<file path="config.mk">
export PLATFORM = ihp-sg13g2
export DESIGN_NAME = chan_arbiter
export DESIGN_NICKNAME = d
export VERILOG_FILES = /design/src/rtl/chan_arbiter.sv
export SDC_FILE = /design/constraint.sdc
export NUM_CORES = 1
export LEC_CHECK = 0
export ABC_CLOCK_PERIOD_IN_PS = 3410
export BUFFER_PORTS_ARGS = -buffer_cell sg13g2_buf_2
export CELL_PAD_IN_SITES_DETAIL_PLACEMENT = 0
export CELL_PAD_IN_SITES_GLOBAL_PLACEMENT = 1
export CORE_MARGIN = 24
export CORE_UTILIZATION = 40
export CTS_BUF_LIST = sg13g2_buf_8
export DETAILED_ROUTE_END_ITERATION = 16
export MAX_ROUTING_LAYER = Metal4
export PLACE_DENSITY_LB_ADDON = 0.05
export SYNTH_ARGS = -nofsm -noshare
export SYNTH_HDL_FRONTEND = slang
export SYNTH_SLANG_ARGS = --single-unit
</file>
<file path="constraint.sdc">
create_clock -name clk -period 3.41 [get_ports clk]
set_input_delay 0.341 -clock clk [delete_from_list [all_inputs] [get_ports clk]]
set_output_delay 0.341 -clock clk [all_outputs]
set_load 0.1 [all_outputs]
</file>
<file path="src/rtl/chan_arbiter.sv">
// chan_arbiter: round-robin merger of NCH channel output FIFOs into one 16-bit block stream.
// A grant drains one whole block (control word plus L data words) before the next channel
// is considered, so blocks never interleave on dout.
// Optional build macro: ARB_CWCHK_EN enables control-word checking, the DROP state and the
// sticky cw_err flag. Without it cw_err is tied low and every CW is trusted.
module chan_arbiter #(
  parameter int unsigned NCH = 16,
  parameter int unsigned CHW = 4
) (
  input  logic              clk,
  input  logic              reset,
  input  logic [NCH-1:0]    req,
  output logic [NCH-1:0]    ack,
  input  logic [16*NCH-1:0] din,
  input  logic              ofull,
  output logic [15:0]       dout,
  output logic              dout_we,
  output logic              dout_sob,
  output logic              busy,
  output logic              cw_err
);

  localparam logic [1:0] StIdle = 2'd0;
  localparam logic [1:0] StAck  = 2'd1;
  localparam logic [1:0] StTail = 2'd2;
`ifdef ARB_CWCHK_EN
  localparam logic [1:0] StDrop = 2'd3;
`endif

  logic [1:0]     state_q, state_d;
  logic [CHW-1:0] ch_q, ch_d;
  logic [CHW-1:0] rr_q, rr_d;
  logic [8:0]     len_q, len_d;
  logic [9:0]     cnt_q, cnt_d;
  logic           tail_q, tail_d;   // one extra TAIL cycle pending (after DROP)
  logic           drop_q, drop_d;   // current TAIL belongs to a dropped word: no output
  logic [15:0]    dout_q;
  logic           dout_we_q;
  logic           dout_sob_q;

  logic           gnt_found;
  logic [CHW-1:0] gnt_idx;
  logic [CHW-1:0] sel_ch;
  logic [15:0]    sel_word;
  logic           ack_on;
  logic           wr_en;
  logic           sob_en;

`ifdef ARB_CWCHK_EN
  logic           err_q, err_d;
  logic           cw_bad;
`endif

  // Round-robin search: first requesting channel strictly after rr_q, wrapping to 0.
  always_comb begin
    int unsigned idx;
    gnt_found = 1'b0;
    gnt_idx   = '0;
    idx       = 0;
    for (int unsigned i = 1; i <= NCH; i++) begin
      idx = (32'(rr_q) + i) % NCH;
      if (!gnt_found && req[idx[CHW-1:0]]) begin
        gnt_found = 1'b1;
        gnt_idx   = idx[CHW-1:0];
      end
    end
  end

  // In IDLE the candidate's CW is inspected; afterwards the granted channel is streamed.
  assign sel_ch   = (state_q == StIdle) ? gnt_idx : ch_q;
  assign sel_word = din[{sel_ch, 4'b0000} +: 16];

`ifdef ARB_CWCHK_EN
  assign cw_bad = !sel_word[15] || (sel_word[8:0] == 9'd0);
  assign ack_on = (state_q == StAck) || (state_q == StDrop);
`else
  assign ack_on = (state_q == StAck);
`endif

  // Word i of the block reaches din two cycles after its ack, so writes lag ack by one
  // cycle and the final word is written during TAIL.
  assign wr_en  = ((state_q == StAck) && (cnt_q != 10'd0)) ||
                  ((state_q == StTail) && !drop_q);
  assign sob_en = ((state_q == StAck) && (cnt_q == 10'd1)) ||
                  ((state_q == StTail) && !drop_q && (len_q == 9'd0));

  assign busy = (state_q != StIdle);

  // One-hot read strobe for the granted channel.
  always_comb begin
    ack = '0;
    if (ack_on) ack[ch_q] = 1'b1;
  end

  // Next-state logic for the IDLE -> ACK -> TAIL (-> IDLE) sequence.
  always_comb begin
    state_d = state_q;
    ch_d    = ch_q;
    rr_d    = rr_q;
    len_d   = len_q;
    cnt_d   = cnt_q;
    tail_d  = tail_q;
    drop_d  = drop_q;
`ifdef ARB_CWCHK_EN
    err_d   = err_q;
`endif
    case (state_q)
      StIdle: begin
        if (!ofull && gnt_found) begin
          ch_d   = gnt_idx;
          rr_d   = gnt_idx;
          len_d  = sel_word[8:0];
          cnt_d  = 10'd0;
          tail_d = 1'b0;
          drop_d = 1'b0;
`ifdef ARB_CWCHK_EN
          state_d = cw_bad ? StDrop : StAck;
`else
          state_d = StAck;
`endif
        end
      end
      StAck: begin
        if (cnt_q == {1'b0, len_q}) begin
          state_d = StTail;
          tail_d  = 1'b0;
        end else begin
          cnt_d = cnt_q + 10'd1;
        end
      end
      StTail: begin
        if (tail_q) tail_d = 1'b0;
        else        state_d = StIdle;
      end
`ifdef ARB_CWCHK_EN
      StDrop: begin
        // Discard a single word so a desynchronised channel is drained word by word.
        state_d = StTail;
        tail_d  = 1'b1;
        drop_d  = 1'b1;
        err_d   = 1'b1;
      end
`endif
      default: state_d = StIdle;
    endcase
  end

  // FSM and block bookkeeping registers.
  always_ff @(posedge clk) begin
    if (reset) begin
      state_q <= StIdle;
      ch_q    <= '0;
      rr_q    <= CHW'(NCH - 1);
      len_q   <= '0;
      cnt_q   <= '0;
      tail_q  <= 1'b0;
      drop_q  <= 1'b0;
    end else begin
      state_q <= state_d;
      ch_q    <= ch_d;
      rr_q    <= rr_d;
      len_q   <= len_d;
      cnt_q   <= cnt_d;
      tail_q  <= tail_d;
      drop_q  <= drop_d;
    end
  end

  // Output pipeline: dout follows the selected channel's din by one cycle.
  always_ff @(posedge clk) begin
    if (reset) begin
      dout_q     <= '0;
      dout_we_q  <= 1'b0;
      dout_sob_q <= 1'b0;
    end else begin
      dout_we_q  <= wr_en;
      dout_sob_q <= sob_en;
      if (wr_en) dout_q <= sel_word;
    end
  end

  assign dout     = dout_q;
  assign dout_we  = dout_we_q;
  assign dout_sob = dout_sob_q;

`ifdef ARB_CWCHK_EN
  // Sticky bad-CW flag, cleared only by reset.
  always_ff @(posedge clk) begin
    if (reset) err_q <= 1'b0;
    else       err_q <= err_d;
  end
  assign cw_err = err_q;
`else
  assign cw_err = 1'b0;
`endif

endmodule

</file>
==> flow_summary.json, run 1 <==
{
  "pwr-share-clk": 0.043,
  "cp_top_family": "simple AND/OR/NAND/NOR gates",
  "multi_input_area_um2": 8890,
  "clock_latency_ns": 0.18,
  "worst_r2r_path_depth": 17,
  "die_h_um": 225,
  "nFillCells": 1844,
  "path_class": "reg2reg",
  "root_buffer": "buf_8",
  "yosysSeqAreaShare": 0.185,
  "cp_cell_sequence": "buf_1 -> or3_1 -> and2_2 -> mux4_1 -> or2_1 -> nor3_1 -> nand3_1 -> nor3_2 -> nor3_1 -> a22oi_1 -> buf_8 -> buf_1 -> buf_4 -> mux2_1 -> mux4_1 -> a22oi_1 -> o21ai_1",
  "rrSetupSlack_ns": 0.21,
  "drv_fanout": 0,
  "p_sw_mw": 3.15,
  "vias": 7347,
  "intPower_mw": 4.55,
  "final_area_um2": 15600,
  "grt_use_metal3": 0.216,
  "cts_tree": "done",
  "power.leakage_nw": 1020,
  "rsz0062_at_grt": "no",
  "ant_nets": 0,
  "ctsHoldBuffers": 0,
  "path_max_fanout": 8,
  "drt_iter0_drc": 410,
  "synth_cells": 794,
  "wl_per_cell_um": 36.1,
  "grt-ovfl-total": 0,
  "max_slew_margin": 0.852,
  "syn_area_um2": 12500,
  "crit_arrival_ns": 3.25,
  "viasPerCell": 6.25,
  "first_global_vias": 8242,
  "cp.required_ns": 3.46,
  "hold_class": "reg2reg",
  "skew_ns": 0.00420,
  "crit_path_start": "rr_q[2]",
  "tightest_slew_ns": 0.372,
  "cp-end-kind": "flop",
  "drc": 0,
  "portBuffers": 309,
  "clock-sinks": 47,
  "start_kind": "flop",
  "grt_usage": 0.150,
  "synth_warnings": 1,
  "fmax_mhz": 313,
  "area_growth_pct": 25.5,
  "worstSetupEndpoint": "dout[0]",
  "finalNetCount": 1451,
  "r2r-start": "rr_q[2]",
  "power_frac_comb": 0.829,
  "tns_ns": 0,
  "switching_share": 0.409,
  "hold_viol": 0,
  "synth_cell_type_count": 36,
  "grt_max_degree": 9,
  "power_density_nw_per_um2": 493,
  "slowest_delay_ns": 0.31,
  "busiest_layer": "Metal2",
  "grt.metal2_usage": 0.217,
  "critPathBufInv": 4,
  "io_pins": 311,
  "start_util": 0.407,
  "crit_slowest_cell": "mux4_1",
  "diodes": 0,
  "clk_pin_slew_ns": 0.03,
  "place_congestion": 0.943,
  "die_w_um": 225,
  "tapCellCount": 0,
  "rows": 46,
  "dieArea_um2": 50400,
  "min_period_ns": 3.20,
  "coreArea_um2": 30600,
  "antenna_found_initial": 0,
  "cap_violations": 0,
  "drtPass1Iterations": 4,
  "cts_buffers": 9,
  "grt_pass1_wl_um": 61700,
  "status": "finished, final reports clean",
  "finalSetupViolCount": 0,
  "drive_gt1_frac": 0.311,
  "cp.depth": 17,
  "avgSynthCellArea_um2": 15.7,
  "ir_drop_v": 0.00678,
  "min_period_over_period": 0.938,
  "h-tree-depth": 3,
  "synth_seq_cells": 47,
  "hold_start": "dout[10]",
  "register_area_um2": 2300,
  "gr-usage-metal4": 0,
  "p_seq_frac": 0.128,
  "drt_wl_total_um": 42500,
  "rr_endpoint": "dout[0]",
  "placed_cell_area_um2": 15300,
  "dpl.hpwl_um": 37400,
  "cts_buffer_depth": 2,
  "slew_viol_final": 0
}
[logic make-up (layout without fill, tap and decap cells)]
family | Yosys count | count (layout) | share of synthesized area
XOR/XNOR | 31 | 31 | 0.0361
multiplexers | 161 | 161 | 0.345
buffers and inverters | 114 | 449 | 0.103
AO/OA/AOI/OAI | 118 | 118 | 0.100
AND/OR/NAND/NOR | 321 | 321 | 0.230
flip-flops | 47 | 47 | 0.185
other | 2 | 48 | 0.00116
[power by group through the flow]
stage	clock (mW)	sequential, mW	combinational [mW]
4_1_cts	0.344	0.984	6.27
3_5_place_dp	0	0.991	6.25
5_1_grt	0.362	0.995	6.83
6_report	0.335	0.983	6.39
3_3_place_gp	0	0.987	6.26
2_1_floorplan	0	1.13	5.15
[synthesized netlist by cell type (all sizes together)]
cell / count / area [µm²]
a21o: 10 / 127
a21oi: 18 / 169
a221oi: 13 / 189
a22oi: 37 / 401
and2: 35 / 319
and3: 6 / 76.2
and4: 5 / 72.6
buf: 79 / 1100
dfrbpq: 47 / 2300
inv: 35 / 191
mux2: 92 / 1670
mux4: 69 / 2630
nand2: 48 / 348
nand2b: 27 / 245
nand3: 29 / 263
nand3b: 6 / 76.2
nand4: 20 / 218
nor2: 72 / 530
nor2b: 24 / 218
nor3: 22 / 200
nor4: 11 / 120
o21ai: 40 / 363
or2: 8 / 72.6
or3: 5 / 63.5
or4: 3 / 43.5
tiehi: 1 / 7.26
tielo: 1 / 7.26
xnor2: 23 / 334
xor2: 8 / 116
[state kept, by name, indices dropped and copies added, names as in the netlist]
| register | flops |
|---|---|
| dout | 16 |
| cnt_q | 10 |
| len_q | 9 |
| ch_q | 4 |
| rr_q | 4 |
| state_q | 2 |
| dout_sob | 1 |
| dout_we | 1 |
[cell usage in the layout (no fill, tap or decap), drive strengths merged]
cell type	Yosys	final
a22oi	37	37
tielo	1	1
o21ai	40	40
mux2	92	92
and2	35	35
a21oi	18	18
nand4	20	20
tiehi	1	47
nor3	22	22
and4	5	5
nor2	72	72
nand2b	27	27
dfrbpq	47	47
a21o	10	10
nand2	48	48
inv	35	36
or2	8	8
xnor2	23	23
xor2	8	8
nand3	29	29
nor2b	24	24
nor4	11	11
nand3b	6	6
buf	79	413
or4	3	3
a221oi	13	13
or3	5	5
mux4	69	69
and3	6	6
[area by class of cell]
type / instances / area share
repair buffers: 404 / 0.236
clock inverters: 1 / 0.000348
tie cells: 48 / 0.0223
inverters: 35 / 0.0122
multi-input cells: 631 / 0.568
flip-flops and latches: 47 / 0.147
clock buffers: 9 / 0.0136
[worst register-to-register path: cells and delay by family (launching register included)]
family	cells	stage delay (ns)
AND/OR/NAND/NOR	7	1.22
AO/OA/AOI/OAI	3	0.31
flip-flops	1	0.26
buffers and inverters	4	0.61
multiplexers	3	0.68
[metal layers]
layer,vias up,routed length [µm],part of all wire
Metal1,3739,-,-
Metal2,3508,18300,0.43
Metal3,100,23600,0.56
Metal4,0,563,0.013
Metal5,-,0,0
[how the worst min path moves through the flow]
stage / endpoint / slack, ns / depth (start not counted)
CTS: dout[10] / 0.29 / 2
floorplan: len_q[7] / 0.28 / 2
detailed placement: dout[10] / 0.28 / 2
finish: dout[10] / 0.28 / 2
global route: dout[3] / 0.30 / 2
global placement: dout[13] / 0.27 / 2
[per-stage QoR]
step	hold WS (ns)	std cells	utilization	power (mW)	setup WS (ns)
after global routing	0.304	1175	0.511	8.19	0.00355
after floorplan	0.285	840	-	6.27	0.556
after global placement	0.274	1158	0.500	7.25	0.100
final	0.282	1175	0.511	7.71	0.212
after detailed placement	0.279	1158	0.500	7.24	0.109
after CTS	0.288	1168	0.507	7.60	0.0799
[what timing repair did]
| action | CTS | global route |
|---|---|---|
| endpoints found under the setup margin | 0 | 25 |
| resized for setup | 0 | 19 |
| setup buffers | 0 | 7 |
Power figures use the tool's default switching activity.
==> inputs of run 2 (changes only) <==
--- a/config.mk
+++ b/config.mk
@@ -9,6 +9,7 @@
 export BUFFER_PORTS_ARGS = -buffer_cell sg13g2_buf_2
 export CELL_PAD_IN_SITES_DETAIL_PLACEMENT = 0
 export CELL_PAD_IN_SITES_GLOBAL_PLACEMENT = 1
+export CORE_ASPECT_RATIO = 0.9
 export CORE_MARGIN = 24
 export CORE_UTILIZATION = 40
 export CTS_BUF_LIST = sg13g2_buf_8
@@ -18,3 +19,4 @@
 export SYNTH_ARGS = -nofsm -noshare
 export SYNTH_HDL_FRONTEND = slang
 export SYNTH_SLANG_ARGS = --single-unit
+export TNS_END_PERCENT = 5
==> run 2 against run 1 <==
Via count rose by 1.6%. Critical path depth rose by 2. Power rose by 3.7%. Sequential cell count did not move. Setup slack got worse by 0.026 ns.
==> flow_summary.json, run 2 (same netlist as run 1, synthesis figures left out) <==
{
  "status": "finished, final reports clean",
  "h-tree-depth": 3,
  "drc": 0,
  "largest_register_ffs": 16,
  "die_w_um": 234,
  "drtPass1Iterations": 5,
  "slew_viol_final": 0,
  "cts_buffer_depth": 2,
  "grt-ovfl-total": 0,
  "worst_r2r_path_depth": 19,
  "die_h_um": 215,
  "path_max_fanout": 8,
  "diodes": 0,
  "crit_arrival_ns": 3.27,
  "first_global_vias": 8289,
  "clock_latency_ns": 0.18,
  "min_period_over_period": 0.945,
  "r2r-start": "rr_q[1]",
  "finalNetCount": 1459,
  "power_density_nw_per_um2": 506,
  "rr_endpoint": "dout[2]",
  "vias": 7461,
  "clk_pin_slew_ns": 0.04,
  "cap_violations": 0,
  "instances_no_fill": 1183,
  "drt_wl_total_um": 45800,
  "cts_tree": "done",
  "coreArea_um2": 30200,
  "dpl.hpwl_um": 40500,
  "hold_viol": 0,
  "min_period_ns": 3.22,
  "power.leakage_nw": 987,
  "slowest_delay_ns": 0.24,
  "grt_pass1_wl_um": 64300,
  "clock-sinks": 47,
  "grt_max_degree": 9,
  "antenna_found_initial": 0,
  "crit_slowest_cell": "dfrbpq_1",
  "dieArea_um2": 50400,
  "place_congestion": 0.870,
  "hold_class": "reg2reg",
  "tns_ns": 0,
  "cp.required_ns": 3.46,
  "tapCellCount": 0,
  "crit_path_start": "rr_q[1]",
  "ant_nets": 0,
  "skew_ns": 0.00699,
  "cp-end-kind": "flop",
  "start_util": 0.413,
  "cts_buffers": 9,
  "ir_drop_v": 0.00746,
  "final_common_cell": "buf_2",
  "drv_fanout": 0,
  "cp_cell_sequence": "buf_4 -> buf_2 -> buf_1 -> mux4_1 -> a22oi_1 -> and2_1 -> and2_1 -> and2_1 -> nand4_1 -> o21ai_1 -> nand4_1 -> a22oi_1 -> buf_8 -> buf_8 -> buf_2 -> mux2_1 -> mux4_1 -> a22oi_1 -> o21ai_1",
  "io_pins": 311,
  "viasPerCell": 6.31,
  "max_slew_margin": 0.855,
  "final_cell_mix": "327 x buf_2, 92 x mux2_1, 69 x nor2_1, 69 x mux4_1, 66 x buf_1",
  "grt_usage": 0.162,
  "worstSetupEndpoint": "dout[2]",
  "drt_iter0_drc": 399,
  "root_buffer": "buf_8",
  "path_class": "reg2reg",
  "wl_per_cell_um": 38.7,
  "area_growth_pct": 26.6,
  "tightest_slew_ns": 0.363,
  "rows": 43,
  "portBuffers": 309,
  "drive_gt1_frac": 0.307,
  "rrSetupSlack_ns": 0.19,
  "placed_cells": 1164,
  "fmax_mhz": 310,
  "start_kind": "flop",
  "finalSetupViolCount": 0
}
==> run 2: worst max-delay path: cells and delay by family, from the launching register on <==
family / cells / cell delay (ns)
compound gates: 5 / 0.64
buf+inv: 6 / 0.75
flops: 1 / 0.24
mux: 3 / 0.61
simple gates: 5 / 0.82
==> run 2: power breakdown <==
part,switching (mW),total [mW],internal (mW)
combinational,3.11,6.66,3.54
clock,0.149,0.345,0.195
sequential,0.0768,0.990,0.914
total,3.34,7.99,4.65
==> run 2: cell type report <==
class	count	area (µm²)
repair buffers	412	3860
clock buffers	9	212
fillers	1813	14400
inverters	35	192
multi-input cells	631	8870
clock inverters	1	5.44
flip-flops and latches	47	2310
tie cells	48	348
==> run 2: metrics by stage <==
| stage | instance area [µm²] | utilization | power (mW) | hold slack, ns | setup WS [ns] |
|---|---|---|---|---|---|
| after floorplan | 12800 | - | 6.27 | 0.285 | 0.556 |
| after global placement | 15500 | 0.512 | 7.55 | 0.274 | 0.0285 |
| after detailed placement | 15500 | 0.512 | 7.53 | 0.278 | 0.0151 |
| after CTS | 15700 | 0.519 | 7.89 | 0.287 | 0.00227 |
| after global routing | 15800 | 0.523 | 8.41 | 0.304 | -0.0160 |
| final | 15800 | 0.523 | 7.99 | 0.285 | 0.186 |
==> run 2: how the worst min path moves through the flow <==
stage                     slack (ns)       end  cells past startpoint     start
after global placement          0.27  dout[13]                      2  dout[13]
final                           0.28  dout[12]                      2  dout[12]
after floorplan                 0.28  len_q[7]                      2  len_q[7]
after detailed placement        0.28  dout[12]                      2  dout[12]
after CTS                       0.29  dout[12]                      2  dout[12]
after global routing            0.30   dout[9]                      2   dout[9]
==> run 2: what timing repair did <==
action,in CTS,in global routing
endpoints found under the hold margin,0,0
resized for setup,0,10
setup buffers,0,9
setup endpoints to repair,0,25
hold buffers,0,0
==> run 2: routing by layer <==
metal	wire [µm]	GRT usage	vias up
Metal3	25800	0.237	133
Metal2	19300	0.227	3570
Metal1	-	-	3758
Metal4	649	0.000617	0
Metal5	0	-	-
==> inputs of run 3 (changes only) <==
--- a/config.mk
+++ b/config.mk
@@ -5,7 +5,7 @@
 export SDC_FILE = /design/constraint.sdc
 export NUM_CORES = 1
 export LEC_CHECK = 0
-export ABC_CLOCK_PERIOD_IN_PS = 3410
+export ABC_CLOCK_PERIOD_IN_PS = 3000
 export BUFFER_PORTS_ARGS = -buffer_cell sg13g2_buf_2
 export CELL_PAD_IN_SITES_DETAIL_PLACEMENT = 0
 export CELL_PAD_IN_SITES_GLOBAL_PLACEMENT = 1
==> constraint.sdc (replaced) <==
create_clock -name clk -period 3 [get_ports clk]
set_input_delay 0.3 -clock clk [delete_from_list [all_inputs] [get_ports clk]]
set_output_delay 0.3 -clock clk [all_outputs]
set_load 0.1 [all_outputs]
==> run 3 against run 2 <==
The run now ends with setup timing unresolved. Clock skew fell by 0.0023 ns. Register-to-register slack got worse by 0.24 ns. Final cell count rose by 8.3%. Largest cell class unchanged. Combinational power rose by 30%. Power rose by 28%. Wire length rose by 3.7%. Clock power rose by 13%. Critical path depth fell by 1. First-iteration DRC count fell by 11%. Sequential power rose by 13%. Highest routed layer unchanged. Design area rose by 8.1%. Via count rose by 5.5%.
==> flow_summary.json, run 3 (same netlist as run 1, synthesis figures left out) <==
{
  "status": "finished with violations",
  "failed_checks": "setup timing",
  "utilization": 0.565,
  "drtPass1Iterations": 4,
  "clk_pin_slew_ns": 0.03,
  "slowest_delay_ns": 0.26,
  "path_class": "reg2reg",
  "placed_cells": 1226,
  "start_util": 0.413,
  "root_buffer": "buf_8",
  "die_w_um": 234,
  "min_period_over_period": 1.02,
  "diodes": 0,
  "rows": 43,
  "instances_no_fill": 1281,
  "final_cell_mix": "328 x buf_2, 132 x buf_1, 90 x mux2_1",
  "drt_wl_total_um": 47400,
  "crit_slowest_cell": "mux4_1",
  "cp.required_ns": 3.05,
  "grt_max_degree": 9,
  "crit_arrival_ns": 3.11,
  "finalSetupViolCount": 17,
  "worst_slack_ns": -0.0567,
  "ctsHoldBuffers": 0,
  "area_growth_pct": 37.0,
  "h-tree-depth": 3,
  "cts_buffer_depth": 2,
  "grt_usage": 0.168,
  "hold_viol": 0,
  "drive_gt1_frac": 0.326,
  "drt_iter0_drc": 355,
  "portBuffers": 309,
  "cap_violations": 0,
  "max_slew_margin": 0.836,
  "finalNetCount": 1557,
  "largest_register_ffs": 16,
  "grt-ovfl-total": 0,
  "antenna_found_initial": 0,
  "ir_drop_v": 0.0141,
  "tns_ns": -0.298,
  "clock-sinks": 47,
  "final_common_cell": "buf_2",
  "cp_cell_sequence": "buf_8 -> buf_2 -> mux2_1 -> mux4_1 -> mux2_2 -> nand2b_1 -> nor3_2 -> a21oi_1 -> a221oi_1 -> nand4_1 -> a22oi_1 -> buf_4 -> buf_8 -> buf_16 -> mux2_1 -> mux4_1 -> a22oi_1 -> o21ai_1",
  "nFillCells": 1749,
  "start_kind": "flop",
  "min_period_ns": 3.06,
  "place_congestion": 0.896,
  "ant_nets": 0,
  "io_pins": 311,
  "clock_latency_ns": 0.18,
  "wl_per_cell_um": 37.0,
  "fmax_mhz": 327,
  "drc": 0,
  "path_max_fanout": 8,
  "hold_class": "reg2reg",
  "dieArea_um2": 50400,
  "slew_viol_final": 0,
  "tightest_slew_ns": 0.410,
  "tapCellCount": 0,
  "drv_fanout": 0,
  "cp-end-kind": "flop",
  "grt_pass1_wl_um": 67300,
  "power_density_nw_per_um2": 597,
  "first_global_vias": 8806,
  "rsz0062_at_grt": "yes",
  "cts_buffers": 9,
  "cts_tree": "done",
  "vias": 7873,
  "die_h_um": 215,
  "skew_ns": 0.00465,
  "viasPerCell": 6.15,
  "dpl.hpwl_um": 41300,
  "power.leakage_nw": 927,
  "coreArea_um2": 30200
}
run 3: changes by cell type in the layout (fill, tap and decap cells not counted), sizes merged:
cell | before | now
buf | 421 | 519
run 3: metal layers:
layer	wire length, µm	global-route usage
Metal2	20500	0.236
Metal3	26400	0.246
Metal4	542	0
Metal5	0	-
run 3: critical path, delay by kind of cell (launching register included):
| kind | cells | cell delay (ns) |
|---|---|---|
| flops | 1 | 0.23 |
| mux | 5 | 1.01 |
| buf+inv | 5 | 0.53 |
| compound gates | 5 | 0.71 |
| simple gates | 3 | 0.45 |
run 3: timing repair:
action / 4_1_cts / 5_1_grt
resized for setup: 37 / 30
endpoints found under the setup margin: 25 / 27
setup buffers: 34 / 13
cloned: 0 / 0
pin swaps: 11 / 15
run 3: area by class of cell:
| cell class | count | area, µm² | share of cell area |
|---|---|---|---|
| clock inverter | 1 | 5.44 | 0.000319 |
| sequential | 47 | 2310 | 0.135 |
| tie | 48 | 348 | 0.0204 |
| timing repair buffer | 510 | 5050 | 0.296 |
| clock buffer | 9 | 212 | 0.0124 |
| inverter | 35 | 192 | 0.0113 |
| multi-input combinational | 631 | 8960 | 0.525 |
run 3: where the power goes:
| group | switching [mW] | internal, mW |
|---|---|---|
| clock | 0.168 | 0.222 |
| sequential | 0.0846 | 1.04 |
| combinational | 3.84 | 4.84 |
run 3: metrics by stage:
step	total power, mW	hold slack [ns]	worst slack [ns]	area, µm²
floorplan	7.13	0.285	0.146	12800
global placement	9.09	0.276	-0.137	16100
detailed placement	9.11	0.278	-0.224	16100
CTS	9.83	0.288	0.000920	16800
global route	10.7	0.301	-0.196	17100
finish	10.2	0.285	-0.0567	17100
run 3: final timing paths:
kind / start / endpoint / slack [ns] / cells past startpoint
min reg2reg: dout[9] / dout[9] / 0.29 / 2
max: rr_q[1] / len_q[0] / -0.06 / 18
min: dout[9] / dout[9] / 0.29 / 2
max reg2reg: rr_q[1] / len_q[0] / -0.06 / 18
